### config.mk
export PLATFORM = asap7
export DESIGN_NAME = req_queue_bank_flat
export DESIGN_NICKNAME = d
export VERILOG_FILES = /design/src/rtl/req_queue_bank_if.sv /design/src/rtl/req_queue_bank.sv /design/src/flat_wrapper.sv
export SDC_FILE = /design/constraint.sdc
export NUM_CORES = 1
export LEC_CHECK = 0
export BUFFER_PORTS_ARGS = -buffer_cell BUFx2_ASAP7_75t_R
export CORE_MARGIN = 1
export CORE_UTILIZATION = 45
export CORNER = WC
export CTS_CLUSTER_DIAMETER = 50
export CTS_CLUSTER_SIZE = 25
export DETAILED_ROUTE_END_ITERATION = 6
export PLACE_DENSITY = 0.65
export SKIP_LAST_GASP = 1
export SYNTH_ARGS = -nofsm -noshare
export SYNTH_HDL_FRONTEND = slang
export SYNTH_SLANG_ARGS = --single-unit
### constraint.sdc
# times in ps, capacitances in fF
create_clock -name clk -period 410 [get_ports clk]
set_input_delay 82 -clock clk [delete_from_list [all_inputs] [get_ports clk]]
set_output_delay 82 -clock clk [all_outputs]
set_load 5 [all_outputs]
### src/rtl/req_queue_bank_if.sv
// Bus bundle between the per-channel request queues and their producer/arbiter side.
// Carries push handshake, per-channel req/head-word presentation, grants and status.
// slave = queue bank, master = producer plus arbiter (or a testbench standing in for both).
interface req_queue_bank_if #(
  parameter int WIDTH = 8,
  parameter int DEPTH = 4
);
  localparam int LW = $clog2(DEPTH) + 1;

  logic [3:0]         in_valid;
  logic [4*WIDTH-1:0] in_data;
  logic [3:0]         in_ready;
  logic [3:0]         req;
  logic [4*WIDTH-1:0] data_out;
  logic [3:0]         grant;
  logic [4*LW-1:0]    level;
  logic [3:0]         drop;

  modport slave (
    input  in_valid, in_data, grant,
    output in_ready, req, data_out, level, drop
  );

  modport master (
    output in_valid, in_data, grant,
    input  in_ready, req, data_out, level, drop
  );
endinterface

### src/rtl/req_queue_bank.sv
// Four independent request FIFOs feeding the 4-channel arbiter; req = non-empty, head word shown on data_out.
// Latency: push visible on req/data_out the cycle after the push edge; pop on grant edge.
// Backpressure: in_ready drops when a FIFO is full (no same-cycle pass-through); pushes while full are dropped and flagged.
// Optional grant checker enabled by macro REQ_QUEUE_GRANT_CHECK_EN (adds sticky grant_err output).
module req_queue_bank #(
  parameter int WIDTH = 8,
  parameter int DEPTH = 4
) (
  input  logic clk,
  input  logic rst,
  req_queue_bank_if.slave bus
`ifdef REQ_QUEUE_GRANT_CHECK_EN
  ,
  output logic grant_err
`endif
);

  localparam int PW = $clog2(DEPTH);
  localparam int LW = PW + 1;
  localparam logic [LW-1:0] FULL_LVL = LW'(DEPTH);

  // Flattened per-channel status collected from the channel slices below.
  logic [3:0]         ready_vec;
  logic [3:0]         req_vec;
  logic [3:0]         drop_vec;
  logic [4*WIDTH-1:0] head_vec;
  logic [4*LW-1:0]    level_vec;

  for (genvar c = 0; c < 4; c++) begin : g_ch
    logic [WIDTH-1:0] mem [DEPTH];
    logic [PW-1:0]    head;
    logic [PW-1:0]    tail;
    logic [LW-1:0]    cnt;
    logic             drop_q;
    logic             full;
    logic             empty;
    logic             push;
    logic             pop;

    // Occupancy is the single source of truth for full/empty; pointers just wrap.
    assign full  = (cnt == FULL_LVL);
    assign empty = (cnt == '0);
    assign push  = bus.in_valid[c] & ~full;
    assign pop   = bus.grant[c] & ~empty;

    assign ready_vec[c]                 = ~full;
    assign req_vec[c]                   = ~empty;
    assign drop_vec[c]                  = drop_q;
    assign head_vec[c*WIDTH +: WIDTH]   = empty ? '0 : mem[head];
    assign level_vec[c*LW +: LW]        = cnt;

    // Storage write at the tail; reset wins over a coincident push.
    always_ff @(posedge clk) begin
      if (!rst && push) begin
        mem[tail] <= bus.in_data[c*WIDTH +: WIDTH];
      end
    end

    // Pointer and occupancy update; simultaneous push and pop leave the level unchanged.
    always_ff @(posedge clk) begin
      if (rst) begin
        head <= '0;
        tail <= '0;
        cnt  <= '0;
      end else begin
        if (push) tail <= tail + 1'b1;
        if (pop)  head <= head + 1'b1;
        case ({push, pop})
          2'b10:   cnt <= cnt + 1'b1;
          2'b01:   cnt <= cnt - 1'b1;
          default: cnt <= cnt;
        endcase
      end
    end

    // Sticky overflow flag: any offer while full is lost and remembered until reset.
    always_ff @(posedge clk) begin
      if (rst) begin
        drop_q <= 1'b0;
      end else if (bus.in_valid[c] && full) begin
        drop_q <= 1'b1;
      end
    end
  end

  assign bus.in_ready = ready_vec;
  assign bus.req      = req_vec;
  assign bus.drop     = drop_vec;
  assign bus.data_out = head_vec;
  assign bus.level    = level_vec;

`ifdef REQ_QUEUE_GRANT_CHECK_EN
  logic grant_multi;
  logic grant_idle;
  logic grant_bad;

  // A legal grant is zero or one-hot and only targets a requesting channel.
  assign grant_multi = |(bus.grant & (bus.grant - 4'd1));
  assign grant_idle  = |(bus.grant & ~req_vec);
  assign grant_bad   = grant_multi | grant_idle;

  // Sticky protocol error flag for the arbiter contract.
  always_ff @(posedge clk) begin
    if (rst) begin
      grant_err <= 1'b0;
    end else if (grant_bad) begin
      grant_err <= 1'b1;
    end
  end

`ifndef SYNTHESIS
  // Simulation-only report of the same arbiter protocol violation.
  always_ff @(posedge clk) begin
    if (!rst && grant_bad) begin
      $error("req_queue_bank: illegal grant %b with req %b", bus.grant, req_vec);
    end
  end
`endif
`endif

endmodule

### src/flat_wrapper.sv
// flat-port wrapper written by rule: the top's interface ports become plain ports
module req_queue_bank_flat 
#(
  parameter int WIDTH = 8,
  parameter int DEPTH = 4
)
  (clk, rst, bus_in_valid, bus_in_data, bus_grant, bus_in_ready, bus_req, bus_data_out, bus_level, bus_drop);
  req_queue_bank_if #(.WIDTH(WIDTH), .DEPTH(DEPTH)) bus_i ();
  input  logic clk;
  input  logic rst;
  input wire logic [$bits(bus_i.in_valid)-1:0] bus_in_valid;
  input wire logic [$bits(bus_i.in_data)-1:0] bus_in_data;
  input wire logic [$bits(bus_i.grant)-1:0] bus_grant;
  output wire logic [$bits(bus_i.in_ready)-1:0] bus_in_ready;
  output wire logic [$bits(bus_i.req)-1:0] bus_req;
  output wire logic [$bits(bus_i.data_out)-1:0] bus_data_out;
  output wire logic [$bits(bus_i.level)-1:0] bus_level;
  output wire logic [$bits(bus_i.drop)-1:0] bus_drop;
  assign bus_i.in_valid = bus_in_valid;
  assign bus_i.in_data = bus_in_data;
  assign bus_i.grant = bus_grant;
  assign bus_in_ready = bus_i.in_ready;
  assign bus_req = bus_i.req;
  assign bus_data_out = bus_i.data_out;
  assign bus_level = bus_i.level;
  assign bus_drop = bus_i.drop;
  req_queue_bank #(.WIDTH(WIDTH), .DEPTH(DEPTH)) u_core (.clk(clk), .rst(rst), .bus(bus_i));
endmodule
After elaboration in Yosys (flattened, before gate mapping)
Memories as Yosys holds them, arrays and structs flattened. A register that Yosys moved wholly into a read port is not among the register bits.
Index checks and enable logic that the tools add are counted.
{"block": "totals", "reg_bits": 32, "ramBits": 128, "output_inout_bits": 56, "wordCells": 105, "mem_count": 4}
{"name": "u_core.g_ch[0].mem", "depth": 4, "width": 8, "rd": 1, "rd_ports_with_merged_regs": 1, "wr": 1, "line": "req_queue_bank.sv:30", "text": "logic [WIDTH-1:0] mem [DEPTH];"}
{"name": "u_core.g_ch[1].mem", "depth": 4, "width": 8, "rd": 1, "rd_ports_with_merged_regs": 1, "wr": 1, "line": "req_queue_bank.sv:30"}
{"name": "u_core.g_ch[2].mem", "depth": 4, "width": 8, "rd": 1, "rd_ports_with_merged_regs": 1, "wr": 1, "line": "req_queue_bank.sv:30"}
{"name": "u_core.g_ch[3].mem", "depth": 4, "width": 8, "rd": 1, "rd_ports_with_merged_regs": 1, "wr": 1, "line": "req_queue_bank.sv:30"}
{"block": "classes", "addsub": 16, "n_eq_ne": 12, "mux": 24, "bitwise_logic": 16, "reduce_logical": 17}
{"cell": "$mux W8", "count": 4}
{"cell": "$pmux W3 S2", "count": 4}
{"cell": "$add A2 B1 Y2 const B", "count": 8}
{"cell": "$mux W2", "count": 8}
{"cell": "$add A3 B1 Y3 const B", "count": 4}
{"cell": "$eq A3 B3 Y1 const B", "count": 4}
{"cell": "$logic_not A3 Y1", "count": 4}
{"cell": "$sub A3 B1 Y3 const B", "count": 4}
{"cell": "$and A1 B1 Y1", "count": 8}
{"cell": "$eq A2 B1 Y1 const B", "count": 4}
{"cell": "$eq A2 B2 Y1 const B", "count": 4}
{"cell": "$logic_and A1 B1 Y1", "count": 8}
{"cell": "$mux W1", "count": 8}
{"cell": "$not A1 Y1", "count": 8}
{"cell": "$reduce_bool A2 Y1", "count": 4}
{"cell": "$logic_not A1 Y1", "count": 1}

Depth between registers and ports, before layout
Gate-level depths: netlist of the first run.
{"block": "logic_depth", "ltp_word": 6, "mapped_depth": 7, "mapped_depth_nobuf": 5}

Worst setup path after synthesis of the first run
OpenSTA, ideal clock, no wires.
{"block": "synth_timing", "kind": "register -> output", "start": "register (tool-made name)", "end": "output bus_data_out[0]", "arrival_time_ps": 284.7, "required_time_ps": 328.0, "path_slack_ps": 43.3, "path_stages_with_launch": 5, "n_path_buf": 1, "cell_sequence": "DFFHQNx1 -> BUFx2 -> NAND2x1 -> OA211x2 -> OA21x2"}
{"element": "end: declaration", "line": "flat_wrapper.sv:16", "text": "output wire logic [$bits(bus_i.data_out)-1:0] bus_data_out;"}

==> results of run 1 <==
[cell families (layout without fill, tap and decap cells)]
| logic type | Yosys count | count (layout) | share of synthesized area [%] |
|---|---|---|---|
| and+or+nand+nor | 298 | 301 | 23.5 |
| AOI/OAI and AO/OA | 265 | 267 | 22.6 |
| buffers and inverters | 248 | 408 | 12.2 |
| DFF | 168 | 168 | 40.3 |
| xor gates and xnor gates | 11 | 11 | 1.45 |
[through the flow]
stage / total power, W / setup slack, ps / setup TNS, ps / hold slack (ps) / std cells
floorplan: 0.000837 / 43.3 / 0 / 94.6 / 990
global placement: 0.000878 / 16.6 / 0 / 96.3 / 1175
detailed placement: 0.000879 / 12.2 / 0 / 96.6 / 1175
CTS: 0.00123 / -93.6 / -4580 / 7.55 / 1242
global route: 0.00127 / -107 / -4053 / 4.51 / 1275
finish: 0.00124 / -93.1 / -3162 / 9.82 / 1275
[routing by layer]
layer | vias up | GRT usage (%) | part of all wire, %
M1 | 3645 | - | -
M2 | 4812 | 21.6 | 42
M3 | 506 | 16.6 | 47
M4 | 69 | 2.34 | 8.8
M5 | 0 | 2.38 | 2.7
M6 | 0 | 0 | 0
M7 | - | 0 | 0
[state kept, by name, indices dropped and copies added, names as in the netlist, named ones only]
signal / flops
u_core.g_ch.cnt: 12
u_core.g_ch.drop_q: 4
u_core.g_ch.head: 8
u_core.g_ch.mem: 128
u_core.g_ch.tail: 8
[placed cells by master, fill, tap and decap left out, types with 11 or more instances in the layout]
master,synthesis,layout
DFFHQNx1,168,158
INVx1,165,155
BUFx2,41,139
AND3x1,87,85
AO21x1,82,82
NAND2x1,77,75
OA211x2,72,74
AND4x1,51,51
AO21x2,48,48
OA21x2,45,45
BUFx6f,7,45
OR3x1,27,27
AND2x2,18,17
BUFx10,0,17
BUFx3,22,16
NAND2x2,9,11
XNOR2x2,11,11
[synth_stat cells, types with 4 or more instances]
cell type	number
AND2x2	18
AND3x1	87
AND4x1	51
AO21x1	82
AO21x2	48
AOI21x1	8
BUFx2	41
BUFx3	22
BUFx4f	4
BUFx6f	7
DFFHQNx1	168
INVx1	165
INVx2	4
NAND2x1	77
NAND2x2	9
NAND3x1	5
NOR3x1	8
OA211x2	72
OA21x2	45
OR3x1	27
OR5x1	6
XNOR2x2	11
[how the worst max path moves through the flow]
| stage | slack [ps] | to | from |
|---|---|---|---|
| 3_3_place_gp | 17 | bus_data_out[21] | u_core.g_ch[2].cnt[1] |
| 5_1_grt | -107 | bus_data_out[28] | flip-flop |
| 3_5_place_dp | 12 | bus_data_out[16] | u_core.g_ch[2].cnt[1] |
| 6_report | -93 | bus_data_out[6] | flip-flop |
| 4_1_cts | -94 | bus_data_out[2] | flip-flop |
| 2_1_floorplan | 43 | bus_data_out[0] | flip-flop |
[cell type report]
cell class              instances  area, um^2  area share (%)
flip-flops and latches        168        49.1            33.6
well taps                     120        3.50            2.39
repair buffers                206        19.6            13.4
multi-input cells             579        59.8            40.9
inverters                     171        8.05            5.50
clock buffers                  20        4.08            2.79
clock inverters                11        2.08            1.43
[power by group]
part | switching (W) | total, W | internal [W]
sequential | 0.0000404 | 0.000570 | 0.000529
clock | 0.000161 | 0.000340 | 0.000179
combinational | 0.000150 | 0.000326 | 0.000175
total | 0.000352 | 0.00124 | 0.000883
[critical path: cells and delay by family (launching register included)]
family / cells / cell delay (ps)
AO/OA/AOI/OAI: 2 / 95
buffers and inverters: 2 / 76
flip-flops: 1 / 111
AND/OR/NAND/NOR: 1 / 13
[timing repair]
action | CTS | global route
pin swaps | 13 | 13
endpoints found under the setup margin | 50 | 107
gates cloned | 4 | 3
gates resized for setup | 115 | 74
setup buffers | 32 | 35
==> impl_results.md, run 1 <==
- Status: finished with violations
- Max incr delay on CP: about 110 ps
- Layout area overhead: 20.2%
- Num CTS Buffers: 17
- Critical path startpoint category: flip-flop
- Synth Area per Inst: 0.123 um^2
- M4 wire len: 225 um
- Asr flop ratio synth: 0%
- Fin area: about 150 um^2
- CTS clk-pin slew, worst paths: 30 ps
- Worst-Skew Late Latency: ~130 ps
- Post-DR vias/cell: ~7.1
- Fmax: roughly 2000 MHz
- Sequential share of the synthesized area: just over 40%
- Layout cell share with drive strength beyond 1: a little over two fifths
- Violated checks: setup timing
- Gr usage total: around 8.8%
- Hold Crit Start: bus_in_data[25]
- Grt ovf: 0
- R2R setup slack: -8 ps
- Post-Place Cell Area: roughly 130 um^2
- Yosys reg bits: 168
- Slew of the pin with the lowest slew margin: roughly 140 ps
- Max Clock Skew: 9.47 ps
- Critical Path Sink Type: output port
- CP Max Fanout: 8
- M2 WL: 1060 um
- First-pass GRT wire length: just under 4000 um
- Setup Viol. Count Final: between 50 and 60
- Library cells used by synthesis: 36
- Hold EP: u_core.g_ch[3].mem[2][1]
- Critical-path top delay cell: DFFHQNx2
- Dpl hpwl: 1650 um
- Synthesized net count: about 1.0k
- Die ar.: 340 um^2
- DR WL/cell: between 2 and 2.5 um
- Most used DFF post-synth: DFFHQNx1
- Worst Hold Depth: 3
- Port Buffers: 97
- Max Buffers Root-to-Sink: 2
- Reg2reg start: u_core.g_ch[2].cnt[1]
- P_leak: approximately 2000 nW
- # H-tree levels: 4
- R2R depth: 6
- Drc violations: 0
- Cell area after synthesis: 122 um^2
- CTS tree: done
- Most used cell, CP: BUFx6f
- Row cnt: 60
- Hold WC Path Type: in2reg
- IO Count: 98
- Worst EP required: roughly 330 ps
- Nets@finish: 1,185
- Fin crit share: 123%
- Crit-path cells: BUFx6f > NAND2x1 > OA211x2 > OA21x2 > BUFx6f
- Yosys top cell by area: DFFHQNx1
- Total clock sinks: approximately 170
- Max_cap viols: 0
- ANT nets after route: 0
- Die width: around 18 um
- Pin count of the biggest net entering global routing: 33
- Mapped Cells: just under 1k
- M3 wire length: approximately 1200 um
- Critical Path AT: roughly 420 ps
- Synth area leaders: DFFHQNx1 (40%), OA211x2 (6.9%), AND3x1 (6.3%)
- Fillers: ~1.4k
- DRT Pass-1 Iters: 4
- Root Buffer: BUFx4
- Core Area: 266 um^2
- Clock period minus worst slack: a little over 500 ps
- Pins over their slew limit: 0
- Yosys warning count: 1
- Die Height: roughly 18 um
- Worst setup margin: -93.1 ps
- RSZ-0062 raised after global routing: yes
- Reg2reg end: u_core.g_ch[2].mem[3][0]
- Vias in the first global route: 7,927
- Post-cts hold buffer count: 0
- Cell Pwr Density: roughly 8500 nW/um^2
- # diodes: 0
- Worst VDD drop: ~3.6 mV
- DR iter-0 viols: between 200 and 250
- Top cell type's share of synthesized area: 40.3%
- Slew Limit Headroom: 55.7%
- Starting Density: a little under half
- RD Place Congestion: around 0.55
- Final wirelength: 2560 um
- Final hold vios: 0
- Final Util: 55.0%
- WS Path Type: reg2out
- Vias: around 9k
Note: power is estimated with default switching activity, not from simulation.
==> run 2, diff against run 1 <==
CORE_UTILIZATION = 50   (was 45)
PLACE_DENSITY = 0.73   (was 0.65)
==> run 2 against run 1 <==
Routed wire length decreased by 2.8%. Global-route usage increased by 0.70 points. Register-to-register slack got worse by 2 ps. Final cell count is 1.3% lower. Highest routed layer unchanged. Clock skew decreased by 0.55 ps. Design area shrank 1.5%. Maximum frequency decreased by 0.46%. Sequential cell count stayed put. Core utilization is 5.2 points higher. The flow still finishes with violations (setup timing).
==> impl_results.md, run 2 (synthesized netlist as in run 1, its figures left out) <==
- CTS clk-pin slew, worst paths: 28 ps (-2 ps)
- M3 wire length: 1200 um (about the same)
- Fin crit share: 123% (+0.56 points)
- CP Max Fanout: 32 (+24)
- Die ar.: 310 um^2 (-8.9%)
- Nets@finish: 1,173 (-1.0%)
- Slew of the pin with the lowest slew margin: 137 ps (-4.91 ps)
- Core Area: 239 um^2 (-10%)
- Final wirelength: 2480 um (-2.8%)
- Pin count of the biggest net entering global routing: 33 (unchanged)
- Max Clock Skew: 8.93 ps (-0.546 ps)
- Setup Viol. Count Final: 59 (unchanged)
- Worst setup margin: -95.4 ps (-2.32 ps)
- Drc violations: 0 (unchanged)
- DRT Pass-1 Iters: 4 (unchanged)
- Grt ovf: 0 (unchanged)
- WS Path Type: reg2out
- Reg2reg start: u_core.g_ch[2].cnt[0]
- CTS tree: done
- Commonest non-fill, non-tap cell in the layout: DFFHQNx1
- M4 wire len: 256 um (+14%)
- RD Place Congestion: 0.556 (+1.3%)
- Dpl hpwl: 1610 um (-2.4%)
- Layout area overhead: 18.4%
- Fmax: 1980 MHz (-0.46%)
- DR WL/cell: 1.97 um (-1.5%)
- Status: finished with violations
- Non-Filler Instances: 1,258 (-1.3%)
- Starting Density: 50.8% (+5.1 points)
- Hold WC Path Type: in2reg
- Clock period minus worst slack: 505 ps (+2.32 ps)
- Most frequent cells in the layout: DFFHQNx1 (162), INVx1 (157), BUFx2 (135)
- Row cnt: 57 (-5.0%)
- Worst Setup EP: bus_data_out[31]
- Vias in the first global route: 8,051 (+1.6%)
- Die width: 17.6 um (-4.6%)
- Top sig layer: M5
- Slew Limit Headroom: 57.3% (+1.5 points)
- Worst-Skew Late Latency: 125 ps (about the same)
- M2 WL: 962 um (-9.4%)
- Reg2reg end: u_core.g_ch[2].mem[1][2]
- Critical path startpoint category: flip-flop
- Root Buffer: BUFx4
- Layout cell share with drive strength beyond 1: 41.2% (-1.1 points)
- Critical Path AT: 423 ps (+2 ps)
- Worst slack at placement: 26.3 ps (+14.1 ps)
- Max Buffers Root-to-Sink: 2 (unchanged)
- Max_cap viols: 0 (unchanged)
- Cell Pwr Density: 8790 nW/um^2 (+3.9%)
- Port Buffers: 97 (unchanged)
- Critical Path Sink Type: output port
- Gr usage total: 9.46% (+0.70 points)
- IO Count: 98 (unchanged)
- Final hold slack: 11.1 ps (+1.24 ps)
- Worst VDD drop: 3.60 mV (-0.96%)
- Vias: 8,950 (-0.91%)
- Die Height: 17.6 um (-4.6%)
- Total clock sinks: 168 (unchanged)
- Worst EP required: 328 ps (about the same)
- ANT nets after route: 0 (unchanged)
- R2R setup slack: -11 ps (-2 ps)
- Violated checks: setup timing
- DR iter-0 viols: 201 (-15%)
- First-pass GRT wire length: 3830 um (-2.7%)
- Fin area: 144 um^2 (-1.5%)
- Post-DR vias/cell: 7.11 (+0.43%)
- RSZ-0062 raised after global routing: yes
- Biggest regs: u_core.g_ch.mem: 128 flops, u_core.g_ch.cnt: 12 flops
- R2R depth: 7 (+1)
- DP Cell Count: 1,166 (-0.77%)
- Num CTS Buffers: 17 (unchanged)
- Largest Register: u_core.g_ch.mem
- Number of flip-flops under the largest register name: 128 (unchanged)
- # H-tree levels: 4 (unchanged)
- # diodes: 0 (unchanged)
- Final hold vios: 0 (unchanged)
- Pins over their slew limit: 0 (unchanged)
- Post-Place Cell Area: 129 um^2 (-0.12%)
- P_leak: 1960 nW (-2.6%)
- Fillers: 1,232 (-9.2%)
run 2: cell types whose count changed in the layout (fill, tap and decap cells not counted), sizes merged:
cell / change
NAND3: -1
BUF: -8
CKINVDC: -3
OA211: +1
run 2: report_power, final:
| group | internal, W | total (W) | leakage [nW] | switching (W) |
|---|---|---|---|---|
| clock | 0.000223 | 0.000376 | 124 | 0.000153 |
| combinational | 0.000170 | 0.000320 | 1360 | 0.000149 |
| sequential | 0.000530 | 0.000571 | 482 | 0.0000409 |
run 2: area by class of cell:
type,count,area [um^2],area share (%)
clock buffers,24,5.28,3.66
clock inverters,8,1.02,0.708
inverters,171,7.96,5.52
multi-input cells,579,59.5,41.3
flip-flops and latches,168,49.1,34.1
well taps,114,3.32,2.31
repair buffers,194,17.9,12.4
run 2: timing repair:
item                       CTS  global route
gates resized for setup     93            47
setup endpoints to repair   51            95
hold endpoints to repair     0             0
pin swaps                    5            12
gates cloned                 1             5
hold buffers                 0             0
setup buffers               45            16
run 2: how the worst min path moves through the flow:
| stage | from | endpoint | slack [ps] | cells past startpoint |
|---|---|---|---|---|
| 3_3_place_gp | u_core.g_ch[3].mem[2][2] | u_core.g_ch[3].mem[2][2] | 96 | 2 |
| 3_5_place_dp | u_core.g_ch[3].mem[2][2] | u_core.g_ch[3].mem[2][2] | 97 | 2 |
| 5_1_grt | bus_in_data[23] | u_core.g_ch[2].mem[1][7] | 3 | 3 |
| 2_1_floorplan | u_core.g_ch[1].mem[2][0] | u_core.g_ch[1].mem[2][0] | 95 | 2 |
| 6_report | bus_in_data[26] | u_core.g_ch[3].mem[2][2] | 11 | 3 |
| 4_1_cts | bus_in_data[26] | u_core.g_ch[3].mem[2][2] | 8 | 3 |
run 2: critical path, cell delays in order (launching register included):
cell and delay [ps]:
DFFHQNx2 90, BUFx12f 39, NAND2x1 18, OA211x2 56, OA21x2 39, BUFx2 42
run 2: metrics by stage:
step / total power [W] / utilization [%] / setup TNS (ps)
floorplan: 0.000837 / - / 0
global placement: 0.000877 / 53.7 / 0
detailed placement: 0.000879 / 53.7 / 0
CTS: 0.00126 / 59.1 / -3043
global route: 0.00130 / 60.2 / -3979
finish: 0.00127 / 60.2 / -3137
run 2: metal layers:
metal	global-route usage (%)	vias to the layer above
M3	18.8	540
M5	2.43	0
M7	0	-
M2	22.8	4709
M4	2.20	79
M1	-	3622
M6	0	0
==> run 3, diff against run 2 <==
--- a/config.mk
+++ b/config.mk
@@ -10,4 +10,5 @@
 export CORE_UTILIZATION = 50
 export CORNER = WC
+export CTS_BUF_LIST = BUFx4_ASAP7_75t_R BUFx8_ASAP7_75t_R
 export CTS_CLUSTER_DIAMETER = 50
 export CTS_CLUSTER_SIZE = 25
==> constraint.sdc (replaced) <==
# times in ps, capacitances in fF
create_clock -name clk -period 410 [get_ports clk]
set_input_delay 123 -clock clk [delete_from_list [all_inputs] [get_ports clk]]
set_output_delay 123 -clock clk [all_outputs]
set_load 5 [all_outputs]
==> run 3 against run 2 <==
Critical endpoint is now bus_data_out[30]. Hold slack improved by 49 ps. Via count decreased by 0.19%. The run still ends with setup timing unresolved. Die area unchanged. Sequential share of layout area decreased by 0.46 points. Combinational power increased by 1%. Setup slack got worse by 30 ps.
==> impl_results.md, run 3 (synthesized netlist as in run 1, its figures left out) <==
- WS Path Type: reg2out
- Largest Register: u_core.g_ch.mem
- Fmax: 1870 MHz (-5.5%)
- M3 Use GR: 19.4% (+0.69 points)
- Layout cell share with drive strength beyond 1: 42.4% (+1.2 points)
- DRT Pass-1 Iters: 3 (-1)
- Cell Pwr Density: 8140 nW/um^2 (-7.4%)
- Multi-input gate area: 59.5 um^2 (-0.12%)
- Core Area: 239 um^2 (unchanged)
- RD Place Congestion: 0.558 (+0.32%)
- DR WL/cell: 1.94 um (-1.9%)
- Setup Viol. Count Final: 87 (+47%)
- Worst setup margin: -125 ps (-29.6 ps)
- RSZ-0062 raised after global routing: yes
- Post-cts hold buffer count: 0 (unchanged)
- Die width: 17.6 um (unchanged)
- Pins over their slew limit: 0 (unchanged)
- Critical path startpoint category: flip-flop
- Dpl hpwl: 1630 um (+1.3%)
- Most frequent cells in the layout: DFFHQNx1 (162), INVx1 (156), BUFx2 (131)
- M2 Resource Use GR: 22.0% (-0.78 points)
- Post-DR vias/cell: 7.01 (-1.5%)
- Root Buffer: BUFx4
- Nets@finish: 1,190 (+1.4%)
- CTS tree: done
- Final hold slack: 59.7 ps (+48.7 ps)
- Crit-path cells: BUFx3 > NAND2x1 > OA211x2 > OA21x2 > BUFx2
- Max_cap viols: 0 (unchanged)
- # diodes: 0 (unchanged)
- Die ar.: 310 um^2 (unchanged)
- Critical-path top delay cell: DFFHQNx2
- Status: finished with violations
- Layout area overhead: 20.0%
- M4 usage: 2.20% (unchanged)
- Drc violations: 0 (unchanged)
- GR peak layer: M2
- Violated checks: setup timing
- Gr usage total: 9.52% (+0.062 points)
- Reg2reg start: u_core.g_ch[1].cnt[1]
- Port Buffers: 97 (unchanged)
- # H-tree levels: 4 (unchanged)
- Slew Limit Headroom: 64.8% (+7.5 points)
- Grt ovf: 0 (unchanged)
- Worst-Skew Late Latency: 118 ps (-6 ps)
- ANT nets after route: 0 (unchanged)
- Final hold vios: 0 (unchanged)
- DR iter-0 viols: 214 (+6.5%)
- Commonest non-fill, non-tap cell in the layout: DFFHQNx1
- Vias in the first global route: 8,211 (+2.0%)
- Fillers: 1,238 (+0.49%)
- Total clock sinks: 168 (unchanged)
- Worst VDD drop: 3.03 mV (-16%)
- Final wirelength: 2470 um (-0.60%)
- Row cnt: 57 (unchanged)
- P_leak: 2030 nW (+3.5%)
- Worst EP required: 287 ps (-41 ps)
- First-pass GRT wire length: 3850 um (+0.55%)
- Fin crit share: 130% (+7.2 points)
- Hold EP: u_core.g_ch[2].mem[1][6]
- Clock period minus worst slack: 535 ps (+29.6 ps)
- Final Util: 61.0% (+0.82 points)
- Hold WC Path Type: in2reg
- Reg area: 49.1 um^2 (unchanged)
- Slew of the pin with the lowest slew margin: 113 ps (-24.1 ps)
- IO Count: 98 (unchanged)
- Biggest regs: u_core.g_ch.mem: 128 flops, u_core.g_ch.cnt: 12 flops
- Starting Density: 50.8% (unchanged)
- R2R depth: 9 (+2)
- R2R setup slack: -30 ps (-19 ps)
- Critical Path AT: 412 ps (-11 ps)
- Die Height: 17.6 um (unchanged)
- Pin count of the biggest net entering global routing: 29 (-12%)
- Post-Place Cell Area: 130 um^2 (+1.2%)
- Number of flip-flops under the largest register name: 128 (unchanged)
- Max Buffers Root-to-Sink: 2 (unchanged)
- Bufs and invs on worst path: 2 (unchanged)
- CP Max Fanout: 12 (-63%)
- Worst Hold Depth: 3 (unchanged)
- Num CTS Buffers: 17 (unchanged)
- Reg2reg end: u_core.g_ch[1].mem[2][1]
- Critical Path Sink Type: output port
- Hold Crit Start: bus_in_data[22]
- Fin area: 146 um^2 (+1.4%)
- Vias: 8,933 (-0.19%)
- Max incr delay on CP: 91 ps (about the same)
- CP top delay family: compound AO/OA/AOI/OAI gates
- Max Clock Skew: 9.93 ps (+1.01 ps)
- CTS clk-pin slew, worst paths: 32 ps (+4 ps)
==> run 3: final cells by class <==
cell class	count	area share (%)
Clock inverter	13	1.33
Tap cell	114	2.28
Clock buffer	19	2.23
Multi-Input combinational cell	578	40.7
Inverter	171	5.51
Timing Repair Buffer	212	14.3
Sequential cell	168	33.6
==> run 3: timing repair <==
action	4_1_cts	5_1_grt
setup buffers	33	29
setup endpoints to repair	52	120
gates cloned	1	6
resized for setup	119	73
pin swaps	6	30
==> run 3: through the flow <==
step	total power, W	worst slack, ps	TNS, ps	instances
finish	0.00119	-125	-5568	1275
CTS	0.00118	-129	-5733	1247
floorplan	0.000837	2.29	0	990
detailed placement	0.000882	1.19	0	1181
global placement	0.000880	2.05	0	1181
global route	0.00122	-142	-6896	1275
==> run 3: worst max-delay path by stage <==
| stage | cells past startpoint | slack [ps] | end | start |
|---|---|---|---|---|
| floorplan | 4 | 2 | bus_data_out[0] | flip-flop |
| global placement | 5 | 2 | u_core.g_ch[0].mem[3][1] | rst |
| detailed placement | 5 | 1 | u_core.g_ch[0].mem[2][5] | rst |
| CTS | 5 | -129 | bus_data_out[18] | flip-flop |
| global route | 5 | -142 | bus_data_out[16] | flip-flop |
| finish | 5 | -125 | bus_data_out[30] | flip-flop |
==> run 3: power breakdown <==
part / total (W) / internal [W] / switching, W
Clock: 0.000293 / 0.000136 / 0.000157
Sequential: 0.000571 / 0.000528 / 0.0000423
Combinational: 0.000324 / 0.000173 / 0.000149
Total: 0.00119 / 0.000838 / 0.000348
==> run 3: metal layers <==
layer / wire [um] / share of wire, % / up-vias
M7: 0 / 0 / -
M6: 0 / 0 / 0
M5: 74 / 3.0 / 0
M4: 224 / 9.1 / 76
M3: 1210 / 49 / 491
M2: 957 / 39 / 4714
M1: - / - / 3652
==> run 3: worst register-to-register path, stage by stage (launching register included) <==
cell,delay [ps]
DFFHQNx1,104
BUFx3,44
BUFx6f,28
BUFx12f,27
BUFx6f,26
NAND2x2,14
OA211x2,68
BUFx6f,46
AND3x1,38
AO21x1,24
